`config.mk`:
```
export PLATFORM = asap7
export DESIGN_NAME = image_job_scheduler
export DESIGN_NICKNAME = d
export VERILOG_FILES = /design/src/rtl/image_job_scheduler_pkg.sv /design/src/rtl/image_job_fifo.sv /design/src/rtl/image_job_scheduler.sv
export SDC_FILE = /design/constraint.sdc
export NUM_CORES = 1
export LEC_CHECK = 0
export ABC_CLOCK_PERIOD_IN_PS = 480
export BUFFER_PORTS_ARGS = -buffer_cell BUFx2_ASAP7_75t_R
export CORE_MARGIN = 2.5
export CORE_UTILIZATION = 50
export CORNER = BC
export DETAILED_ROUTE_END_ITERATION = 16
export PLACE_DENSITY = 0.75
export SKIP_CTS_REPAIR_TIMING = 1
export SLEW_MARGIN = 20
export SYNTH_ARGS = -nofsm -noshare
export SYNTH_HDL_FRONTEND = slang
export SYNTH_SLANG_ARGS = --single-unit
```
`constraint.sdc`:
```
# times in ps, capacitances in fF
create_clock -name clock -period 480 [get_ports clock]
set_clock_uncertainty 5 [all_clocks]
set_input_delay 48 -clock clock [delete_from_list [all_inputs] [get_ports clock]]
set_output_delay 48 -clock clock [all_outputs]
set_load 5 [all_outputs]
```
`src/rtl/image_job_scheduler_pkg.sv`:
```
// Shared types for the image job scheduler: FSM state encoding, fault codes and defaults.
// Optional per-phase watchdog is enabled by defining PHASE_TIMEOUT_EN.
package image_job_scheduler_pkg;

  localparam int DEPTH_W_DEFAULT = 17;

  typedef enum logic [2:0] {
    ST_IDLE  = 3'd0,
    ST_HIST  = 3'd1,
    ST_CDF   = 3'd2,
    ST_DIV   = 3'd3,
    ST_DONE  = 3'd4,
    ST_FAULT = 3'd5
  } sched_state_e;

  typedef enum logic [1:0] {
    FAULT_NONE    = 2'b00,
    FAULT_SCRATCH = 2'b01,
    FAULT_OUTPUT  = 2'b10,
    FAULT_TIMEOUT = 2'b11
  } fault_code_e;

  function automatic logic is_phase(input sched_state_e s);
    return (s == ST_HIST) || (s == ST_CDF) || (s == ST_DIV);
  endfunction

endpackage

```
`src/rtl/image_job_fifo.sv`:
```
// Circular job FIFO with wrap-around pointers. A pop frees a slot in the same
// cycle, so a push into a full queue is accepted when it coincides with a pop.
module image_job_fifo #(
  parameter int WIDTH = 17,
  parameter int DEPTH = 4
) (
  input  logic             clk,
  input  logic             rst,
  input  logic             push,
  input  logic [WIDTH-1:0] push_data,
  input  logic             pop,
  output logic [WIDTH-1:0] head_data,
  output logic             full,
  output logic             empty,
  output logic             drop
);

  localparam int PTR_W = $clog2(DEPTH);

  logic [PTR_W-1:0] rd_ptr_q, rd_ptr_d;
  logic [PTR_W-1:0] wr_ptr_q, wr_ptr_d;
  logic [PTR_W:0]   count_q, count_d;
  logic [WIDTH-1:0] mem_q [DEPTH];
  logic             do_push;
  logic             do_pop;

  always_comb begin
    empty    = (count_q == '0);
    full     = (count_q == (PTR_W+1)'(DEPTH));
    do_pop   = pop && !empty;
    do_push  = push && (!full || do_pop);
    drop     = push && !do_push;
    rd_ptr_d = do_pop  ? rd_ptr_q + 1'b1 : rd_ptr_q;
    wr_ptr_d = do_push ? wr_ptr_q + 1'b1 : wr_ptr_q;
    count_d  = count_q;
    if (do_push && !do_pop) begin
      count_d = count_q + 1'b1;
    end else if (do_pop && !do_push) begin
      count_d = count_q - 1'b1;
    end
    head_data = mem_q[rd_ptr_q];
  end

  always_ff @(posedge clk) begin
    if (rst) begin
      rd_ptr_q <= '0;
      wr_ptr_q <= '0;
      count_q  <= '0;
    end else begin
      rd_ptr_q <= rd_ptr_d;
      wr_ptr_q <= wr_ptr_d;
      count_q  <= count_d;
    end
  end

  // Storage needs no reset: an entry is only read after it has been written.
  always_ff @(posedge clk) begin
    if (do_push) begin
      mem_q[wr_ptr_q] <= push_data;
    end
  end

endmodule

```
`src/rtl/image_job_scheduler.sv`:
```
// Queues image jobs and sequences histogram -> cdf -> divider with start pulses,
// phase enables and a sticky fault latch. Define PHASE_TIMEOUT_EN for the per-phase watchdog.
module image_job_scheduler
  import image_job_scheduler_pkg::*;
#(
  parameter int QUEUE_DEPTH    = 4,
  parameter int DEPTH_W        = DEPTH_W_DEFAULT,
  parameter int TIMEOUT_CYCLES = 65535
) (
  input  logic               clock,
  input  logic               reset,
  input  logic               new_image_pulse,
  input  logic [DEPTH_W-1:0] job_input_depth,
  input  logic               clear_fault,
  input  logic               input_mem_done,
  input  logic               scratch_mem_overflow_fault,
  input  logic               output_mem_overflow_fault,
  input  logic               histogram_computation_done,
  input  logic               cdf_done,
  input  logic               divider_done,
  output logic               histogram_start_pulse,
  output logic               cdf_start_pulse,
  output logic               divider_start_pulse,
  output logic               histogram_en,
  output logic               cdf_en,
  output logic               divider_en,
  output logic               input_mem_read_finished,
  output logic               image_done_pulse,
  output logic [DEPTH_W-1:0] active_input_mem_depth,
  output logic               busy,
  output logic               queue_full,
  output logic               job_drop_pulse,
  output logic               fault_flag,
  output logic [1:0]         fault_code,
  output logic [2:0]         dbg_state
);

  sched_state_e       state_q, state_d;
  fault_code_e        fault_code_q, fault_code_d, fault_new;
  logic               fault_flag_q, fault_flag_d;
  logic               hist_start_q, hist_start_d;
  logic               cdf_start_q, cdf_start_d;
  logic               div_start_q, div_start_d;
  logic               hist_en_q, hist_en_d;
  logic               cdf_en_q, cdf_en_d;
  logic               div_en_q, div_en_d;
  logic               rd_fin_q, rd_fin_d;
  logic               done_pulse_q, done_pulse_d;
  logic               busy_q, busy_d;
  logic               drop_q, drop_d;
  logic [DEPTH_W-1:0] depth_q, depth_d;

  logic               fifo_pop;
  logic               fifo_full;
  logic               fifo_empty;
  logic               fifo_drop;
  logic [DEPTH_W-1:0] fifo_head;
  logic               fault_any;
  fault_code_e        fault_sel;
  logic               phase_done;
  sched_state_e       phase_next;
  logic               timeout_hit;

  image_job_fifo #(
    .WIDTH (DEPTH_W),
    .DEPTH (QUEUE_DEPTH)
  ) u_fifo (
    .clk       (clock),
    .rst       (reset),
    .push      (new_image_pulse),
    .push_data (job_input_depth),
    .pop       (fifo_pop),
    .head_data (fifo_head),
    .full      (fifo_full),
    .empty     (fifo_empty),
    .drop      (fifo_drop)
  );

`ifdef PHASE_TIMEOUT_EN
  localparam int TMO_W = $clog2(TIMEOUT_CYCLES + 1);

  logic [TMO_W-1:0] phase_cnt_q, phase_cnt_d;

  // Counter value is (cycles already spent in the phase); it restarts on every phase entry.
  always_comb begin
    timeout_hit = is_phase(state_q) && (phase_cnt_q == TMO_W'(TIMEOUT_CYCLES - 1));
    phase_cnt_d = phase_cnt_q + 1'b1;
    if ((state_d != state_q) || !is_phase(state_q)) begin
      phase_cnt_d = '0;
    end
  end

  always_ff @(posedge clock) begin
    if (reset) begin
      phase_cnt_q <= '0;
    end else begin
      phase_cnt_q <= phase_cnt_d;
    end
  end
`else
  logic unused_timeout_cfg;
  assign unused_timeout_cfg = (TIMEOUT_CYCLES == 0);
  assign timeout_hit        = 1'b0;
`endif

  // Next-state logic. Within a phase a fault outranks the done, and the done outranks the watchdog.
  always_comb begin
    state_d      = state_q;
    fifo_pop     = 1'b0;
    fault_flag_d = fault_flag_q;
    fault_code_d = fault_code_q;
    fault_new    = FAULT_NONE;
    fault_any    = scratch_mem_overflow_fault || output_mem_overflow_fault;
    fault_sel    = scratch_mem_overflow_fault ? FAULT_SCRATCH : FAULT_OUTPUT;
    phase_done   = 1'b0;
    phase_next   = ST_IDLE;
    case (state_q)
      ST_HIST: begin
        phase_done = histogram_computation_done;
        phase_next = ST_CDF;
      end
      ST_CDF: begin
        phase_done = cdf_done;
        phase_next = ST_DIV;
      end
      ST_DIV: begin
        phase_done = divider_done;
        phase_next = ST_DONE;
      end
      default: ;
    endcase

    case (state_q)
      ST_IDLE: begin
        if (!fifo_empty && !fault_flag_q) begin
          fifo_pop = 1'b1;
          state_d  = ST_HIST;
        end
      end
      ST_HIST, ST_CDF, ST_DIV: begin
        if (fault_any) begin
          state_d   = ST_FAULT;
          fault_new = fault_sel;
        end else if (phase_done) begin
          state_d = phase_next;
        end else if (timeout_hit) begin
          state_d   = ST_FAULT;
          fault_new = FAULT_TIMEOUT;
        end
      end
      ST_DONE: state_d = ST_IDLE;
      ST_FAULT: begin
        if (clear_fault) begin
          state_d      = ST_IDLE;
          fault_flag_d = 1'b0;
          fault_code_d = FAULT_NONE;
        end
      end
      default: state_d = ST_IDLE;
    endcase

    if ((state_d == ST_FAULT) && (state_q != ST_FAULT) && !fault_flag_q) begin
      fault_flag_d = 1'b1;
      fault_code_d = fault_new;
    end
  end

  // Outputs are registered off the next state so they line up with the state register.
  always_comb begin
    hist_start_d = (state_d == ST_HIST) && (state_q != ST_HIST);
    cdf_start_d  = (state_d == ST_CDF)  && (state_q != ST_CDF);
    div_start_d  = (state_d == ST_DIV)  && (state_q != ST_DIV);
    hist_en_d    = (state_d == ST_HIST);
    cdf_en_d     = (state_d == ST_CDF);
    div_en_d     = (state_d == ST_DIV);
    done_pulse_d = (state_d == ST_DONE);
    busy_d       = (state_d != ST_IDLE);
    drop_d       = fifo_drop;
    depth_d      = fifo_pop ? fifo_head : depth_q;
    rd_fin_d     = 1'b0;
    if ((state_q == ST_HIST) && (state_d == ST_HIST)) begin
      rd_fin_d = rd_fin_q || input_mem_done;
    end
  end

  always_ff @(posedge clock) begin
    if (reset) begin
      state_q      <= ST_IDLE;
      fault_flag_q <= 1'b0;
      fault_code_q <= FAULT_NONE;
      hist_start_q <= 1'b0;
      cdf_start_q  <= 1'b0;
      div_start_q  <= 1'b0;
      hist_en_q    <= 1'b0;
      cdf_en_q     <= 1'b0;
      div_en_q     <= 1'b0;
      rd_fin_q     <= 1'b0;
      done_pulse_q <= 1'b0;
      busy_q       <= 1'b0;
      drop_q       <= 1'b0;
      depth_q      <= '0;
    end else begin
      state_q      <= state_d;
      fault_flag_q <= fault_flag_d;
      fault_code_q <= fault_code_d;
      hist_start_q <= hist_start_d;
      cdf_start_q  <= cdf_start_d;
      div_start_q  <= div_start_d;
      hist_en_q    <= hist_en_d;
      cdf_en_q     <= cdf_en_d;
      div_en_q     <= div_en_d;
      rd_fin_q     <= rd_fin_d;
      done_pulse_q <= done_pulse_d;
      busy_q       <= busy_d;
      drop_q       <= drop_d;
      depth_q      <= depth_d;
    end
  end

  assign histogram_start_pulse   = hist_start_q;
  assign cdf_start_pulse         = cdf_start_q;
  assign divider_start_pulse     = div_start_q;
  assign histogram_en            = hist_en_q;
  assign cdf_en                  = cdf_en_q;
  assign divider_en              = div_en_q;
  assign input_mem_read_finished = rd_fin_q;
  assign image_done_pulse        = done_pulse_q;
  assign active_input_mem_depth  = depth_q;
  assign busy                    = busy_q;
  assign queue_full              = fifo_full;
  assign job_drop_pulse          = drop_q;
  assign fault_flag              = fault_flag_q;
  assign fault_code              = fault_code_q;
  assign dbg_state               = state_q;

endmodule
```
# After elaboration in Yosys (flattened, before gate mapping)
# Memory sizes are Yosys's and may differ from the RTL's. A register that Yosys moved wholly into a read port is not among the register bits.
# Cells that the tools add are included.
[op_classes]
addsub = 4
eq_ne = 14
mux = 22
n_bitwise = 1
reduce_logical = 29
[ops]
columns = ["op", "count"]
rows = [
  ["3-bit two-way mux", 6],
  ["3-bit one-hot mux with 3 select lines", 2],
  ["3-bit by 2-bit == test with 1-bit output, second input constant", 4],
  ["3-bit == test, second input constant", 4],
  ["1-bit logical AND", 12],
  ["2-bit two-way mux", 6],
  ["1-bit two-way mux", 7],
  ["3-bit by 1-bit == test with 1-bit output, second input constant", 2],
  ["3-bit zero test", 2],
  ["3-bit by 2-bit inequality test with 1-bit output, second input constant", 2],
  ["2-bit nonzero test", 3],
  ["1-bit zero test", 5],
  ["2-bit by 1-bit adder with 2-bit output, second input constant", 2],
  ["3-bit by 1-bit adder with 3-bit output, second input constant", 1],
  ["1-bit logical OR", 3],
  ["3-bit by 1-bit inequality test with 1-bit output, second input constant", 1],
  ["3-bit inequality test, second input constant", 1],
  ["1-bit one-hot mux with 3 select lines", 1],
  ["3-bit nonzero test", 1],
  ["3-bit OR reduction", 1],
  ["3-bit by 1-bit subtractor with 3-bit output, second input constant", 1],
  ["2-bit AND reduction", 1],
  ["2-bit OR reduction", 1],
  ["1-bit inverter", 1],
]
[word_totals]
regBits = 23
mem_bits_rw = 68
in_bits = 27
memories = 1
[memory_table]
columns = ["name", "words", "word_bits", "read_ports", "rd_clocked_by_memory_dff", "wr", "line", "source"]
rows = [
  ["u_fifo.mem_q", 4, 17, 1, 1, 1, "image_job_fifo.sv:23", "logic [WIDTH-1:0] mem_q [DEPTH];"],
]

# Longest topological paths before layout
[depth]
ltp_word = 12
depth_mapped = 9
mapped_depth_nobuf = 5

# By module
# Synthesis repeated with hierarchy kept, for this count alone.
[hier_totals]
cells_unflattened = 595
hier_area_um2 = 73.702
[modules_own_cells]
columns = ["module", "n_inst", "cells_each", "area_each_um2"]
rows = [
  ["image_job_fifo", 1, 426, 52.809],
  ["image_job_scheduler", 1, 169, 20.893],
]

# Least setup slack after synthesis
# OpenSTA, ideal clock, no wires.
[synth_timing]
kind = "flip-flop to flip-flop"
startpoint = "register state_q[1], in the netlist dbg_state[1]"
endpoint = "register u_fifo.wr_ptr_q[1]"
setup_time_ps = 15.1
arrival_ps = 193.6
required_ps = 459.9
slack_ps = 266.3
stages_incl_launch_ff = 9
path_buffers = 4
path_cell_list = "DFFHQNx1 -> BUFx6f -> AND4x1 -> BUFx6f -> OA31x2 -> AND3x1 -> BUFx6f -> BUFx3 -> OA21x2"
[synth_between]
elab_chain_cells = 5
[synth_lines]
columns = ["item", "line", "source"]
rows = [
  ["start: declaration", "image_job_scheduler.sv:38", "sched_state_e state_q, state_d;"],
  ["start signal: assignment", "image_job_scheduler.sv:203", "state_q <= state_d;"],
  ["3-bit zero test", "image_job_scheduler.sv:133", "case (state_q)"],
  ["1-bit two-way mux", "image_job_scheduler.sv:133", ""],
  ["1-bit logical AND", "image_job_fifo.sv:30", "do_pop = pop && !empty;"],
  ["1-bit logical OR", "image_job_fifo.sv:31", "do_push = push && (!full || do_pop);"],
  ["1-bit logical AND", "image_job_fifo.sv:31", ""],
  ["end signal: assignment", "image_job_fifo.sv:51", "wr_ptr_q <= wr_ptr_d;"],
  ["end: declaration", "image_job_fifo.sv:21", "logic [PTR_W-1:0] wr_ptr_q, wr_ptr_d;"],
]
# No other way between the ends.
# A chain may end at the register's enable or synchronous reset.

# Worst setup path after layout
[layout_timing]
startpoint = "register state_q[2], in the netlist dbg_state[2]"
endpoint = "memory u_fifo.mem_q[1][12]"
[layout_between]
elab_chain_cells = 7
[layout_lines]
columns = ["item", "line", "source"]
rows = [
  ["3-bit zero test", "image_job_scheduler.sv:133", ""],
  ["1-bit two-way mux", "image_job_scheduler.sv:133", ""],
  ["1-bit logical AND", "image_job_fifo.sv:30", ""],
  ["1-bit logical OR", "image_job_fifo.sv:31", ""],
  ["1-bit logical AND", "image_job_fifo.sv:31", ""],
  ["1-bit two-way mux", "image_job_fifo.sv:58", "if (do_push) begin"],
  ["1-bit two-way mux (not written as such)", "image_job_fifo.sv:59", "mem_q[wr_ptr_q] <= push_data;"],
  ["end: declaration", "image_job_fifo.sv:23", ""],
]
# No other way between the ends.

==> out/results.txt <==
M3 Wirelength: 519 um
RSZ-0062 raised after global routing: false
Nets: 606
Core area: 137 um^2
Final min period: 308 ps
Worst setup EP type: register
TritonRoute pass-1 iters: 4
#FFs+latches synth: 108
Crit start category: register
Final period util: 64.2%
Fillers: 723
Critical Path Start: dbg_state[2]
TNS Setup: 0 ps
Yosys cell types: 28
Relative slew margins: 28.1%
Vias per inst: 6.59
Syn. warnings: 1
CTS tree: built
M4 wire length: 131 um
Top Ports: 61
Crit-path max FO: 23
Power density cells: 19900 nW/um^2
Final ANT Viol Nets: 0
Sequential-to-total area share from yosys stat: 44.6%
Largest net degree at the start of global routing: 71
Mapped Nets: 570
Register Area: 31.5 um^2
Clock buffer depth: 2
Worst-Skew Late Latency: 49 ps
DIE HEIGHT: 16.9 um
Leakage power: 0.0453 uW
Setup CP Type: reg -> reg
First-pass GRT wire length: 1940 um
Worst Hold Class: in -> reg
Slew Limit Fails: 0
Hold violation total from the final report: 0
DR vias: 4407
Clk slew on worst S/H paths: 22 ps
R2r startpoint: dbg_state[2]
Total track usage: 5.21%
Number of buffers created by CTS: 9
Final setup viols: 0
Crit path cell chain: AND4x1 -> OA31x2 -> AND3x1 -> BUFx3 -> NOR2x1 -> AO21x2
R2R depth: 6
Grt total ovfl: 0
FF-to-FF setup slack: 172 ps
# DRC: 0
Crit path max-delay cell type: AND3x1
Fraction of layout cells with a size suffix above 1: 37.0%
Max Cap Viol: 0
CTS Sinks: 108
Most frequent cells in the layout: DFFHQNx1, INVx1, NOR2x1, BUFx2, OA211x2
CTS Root Cell: BUFx4
Routed length per instance: 1.83 um
Die ar.: 285 um^2
Peak supply drop: 5720 uV
Initial drt markers: 101
Synth Instances: 543
Syn avg cell area: 0.130 um^2
Synth Cell Area: 70.7 um^2
Layout overhead on the synthesized area: 6.95%
DIE WIDTH: 16.9 um
RR Endpoint: u_fifo.mem_q[1][12]
CP max stage delay: 76 ps
Critical Path AT: 352 ps
I/O Buffers: 60
M2 Wirelength: 523 um
Status: finished, final reports clean
Slew @ Worst Pin: 230 ps
Initial Util: 51.5%
Final wirelength: 1220 um
Detail Placement HPWL: 865 um
Area of the multi-input gates: 31.1 um^2
Number of global-route vias before repair: 3963
Overall Power: 1510 uW
Antenna cells: 0
CP required: 523 ps
CTS H-tree lvls: 3
F_max: 3240 MHz
Setup crit end: u_fifo.mem_q[1][12]
Routability cong.: 0.527
Rows: 43
Most common cell after layout, fill and taps aside: DFFHQNx1
==> layout make-up <==
type | instances | area share, %
inverters | 78 | 4.51
multi-input cells | 317 | 41.2
clock inverters | 1 | 0.0964
repair buffers | 65 | 6.35
well taps | 86 | 3.32
flip-flops and latches | 108 | 41.7
clock buffers | 14 | 2.87
==> cell usage after synthesis (all sizes together) <==
cell	count	share of area [%]
OR2	3	0.37
OAI21	3	0.50
OR4	2	0.29
INV	78	4.8
NOR2	72	8.9
XOR2	1	0.23
AND3	12	1.5
OA31	1	0.31
OA21	8	1.2
OR3	23	2.8
AO33	1	0.21
AND2	13	1.6
NOR3	1	0.23
NAND2	42	5.2
OA211	55	9.1
XNOR2	3	0.68
OAI22	1	0.21
BUF	40	6.6
AOI21	2	0.33
AO21	68	9.4
OR5	1	0.17
DFFHQN	108	45
NAND3	1	0.23
AND4	4	0.58
==> how the worst min path moves through the flow <==
stage,depth (start not counted),end,slack (ps),from
3_5_place_dp,2,u_fifo.mem_q[3][13],41,u_fifo.mem_q[3][13]
3_3_place_gp,2,u_fifo.mem_q[3][13],41,u_fifo.mem_q[3][13]
5_1_grt,2,u_fifo.mem_q[2][2],6,job_input_depth[2]
4_1_cts,2,fault_flag,-1,reset
2_1_floorplan,1,fault_flag,38,reset
6_report,2,u_fifo.mem_q[0][3],9,job_input_depth[3]
==> cells by family after synthesis <==
logic type      after synthesis  share of synthesized area, %
simple gates                174                          21.9
compound gates              139                          21.2
buf+inv                     118                          11.4
flops                       108                          44.6
xor+xnor                      4                         0.908
==> metal layers <==
metal / GRT usage, % / vias up / share of wire, %
M1: - / 1836 / -
M2: 12.2 / 2322 / 43
M3: 9.28 / 213 / 42
M4: 2.12 / 36 / 11
M5: 1.90 / 0 / 3.8
M6: 0 / 0 / 0
M7: 0 / - / 0
==> critical path, delay by kind of cell (launching register included) <==
kind / cells / cell delay (ps)
AND/OR/NAND/NOR: 3 / 135
flip-flops: 1 / 63
AO/OA/AOI/OAI: 2 / 54
buffers and inverters: 1 / 40
==> through the flow <==
stage / cell area (um^2) / instances / hold slack (ps) / setup WS, ps / utilization (%)
after floorplan: 70.7 / 543 / 37.7 / 266 / -
after global placement: 73.3 / 653 / 40.9 / 179 / 53.4
after detailed placement: 73.3 / 653 / 41.2 / 175 / 53.4
after CTS: 75.5 / 668 / -1.13 / 175 / 55.0
after global routing: 75.6 / 669 / 5.83 / 161 / 55.1
final: 75.6 / 669 / 9.16 / 172 / 55.1
==> sequential cells by signal (all words and copies together) (netlist names), 2 cells and up <==
signal	cells
fault_code	2
dbg_state	3
u_fifo.mem_q	68
active_input_mem_depth	17
u_fifo.wr_ptr_q	2
u_fifo.rd_ptr_q	2
u_fifo.count_q	3
==> power by group <==
| part | switching [uW] | internal, uW | total (uW) |
|---|---|---|---|
| sequential | 125 | 552 | 677 |
| combinational | 274 | 327 | 601 |
| clock | 109 | 121 | 229 |
No activity file was read; power rests on OpenSTA's default activity.
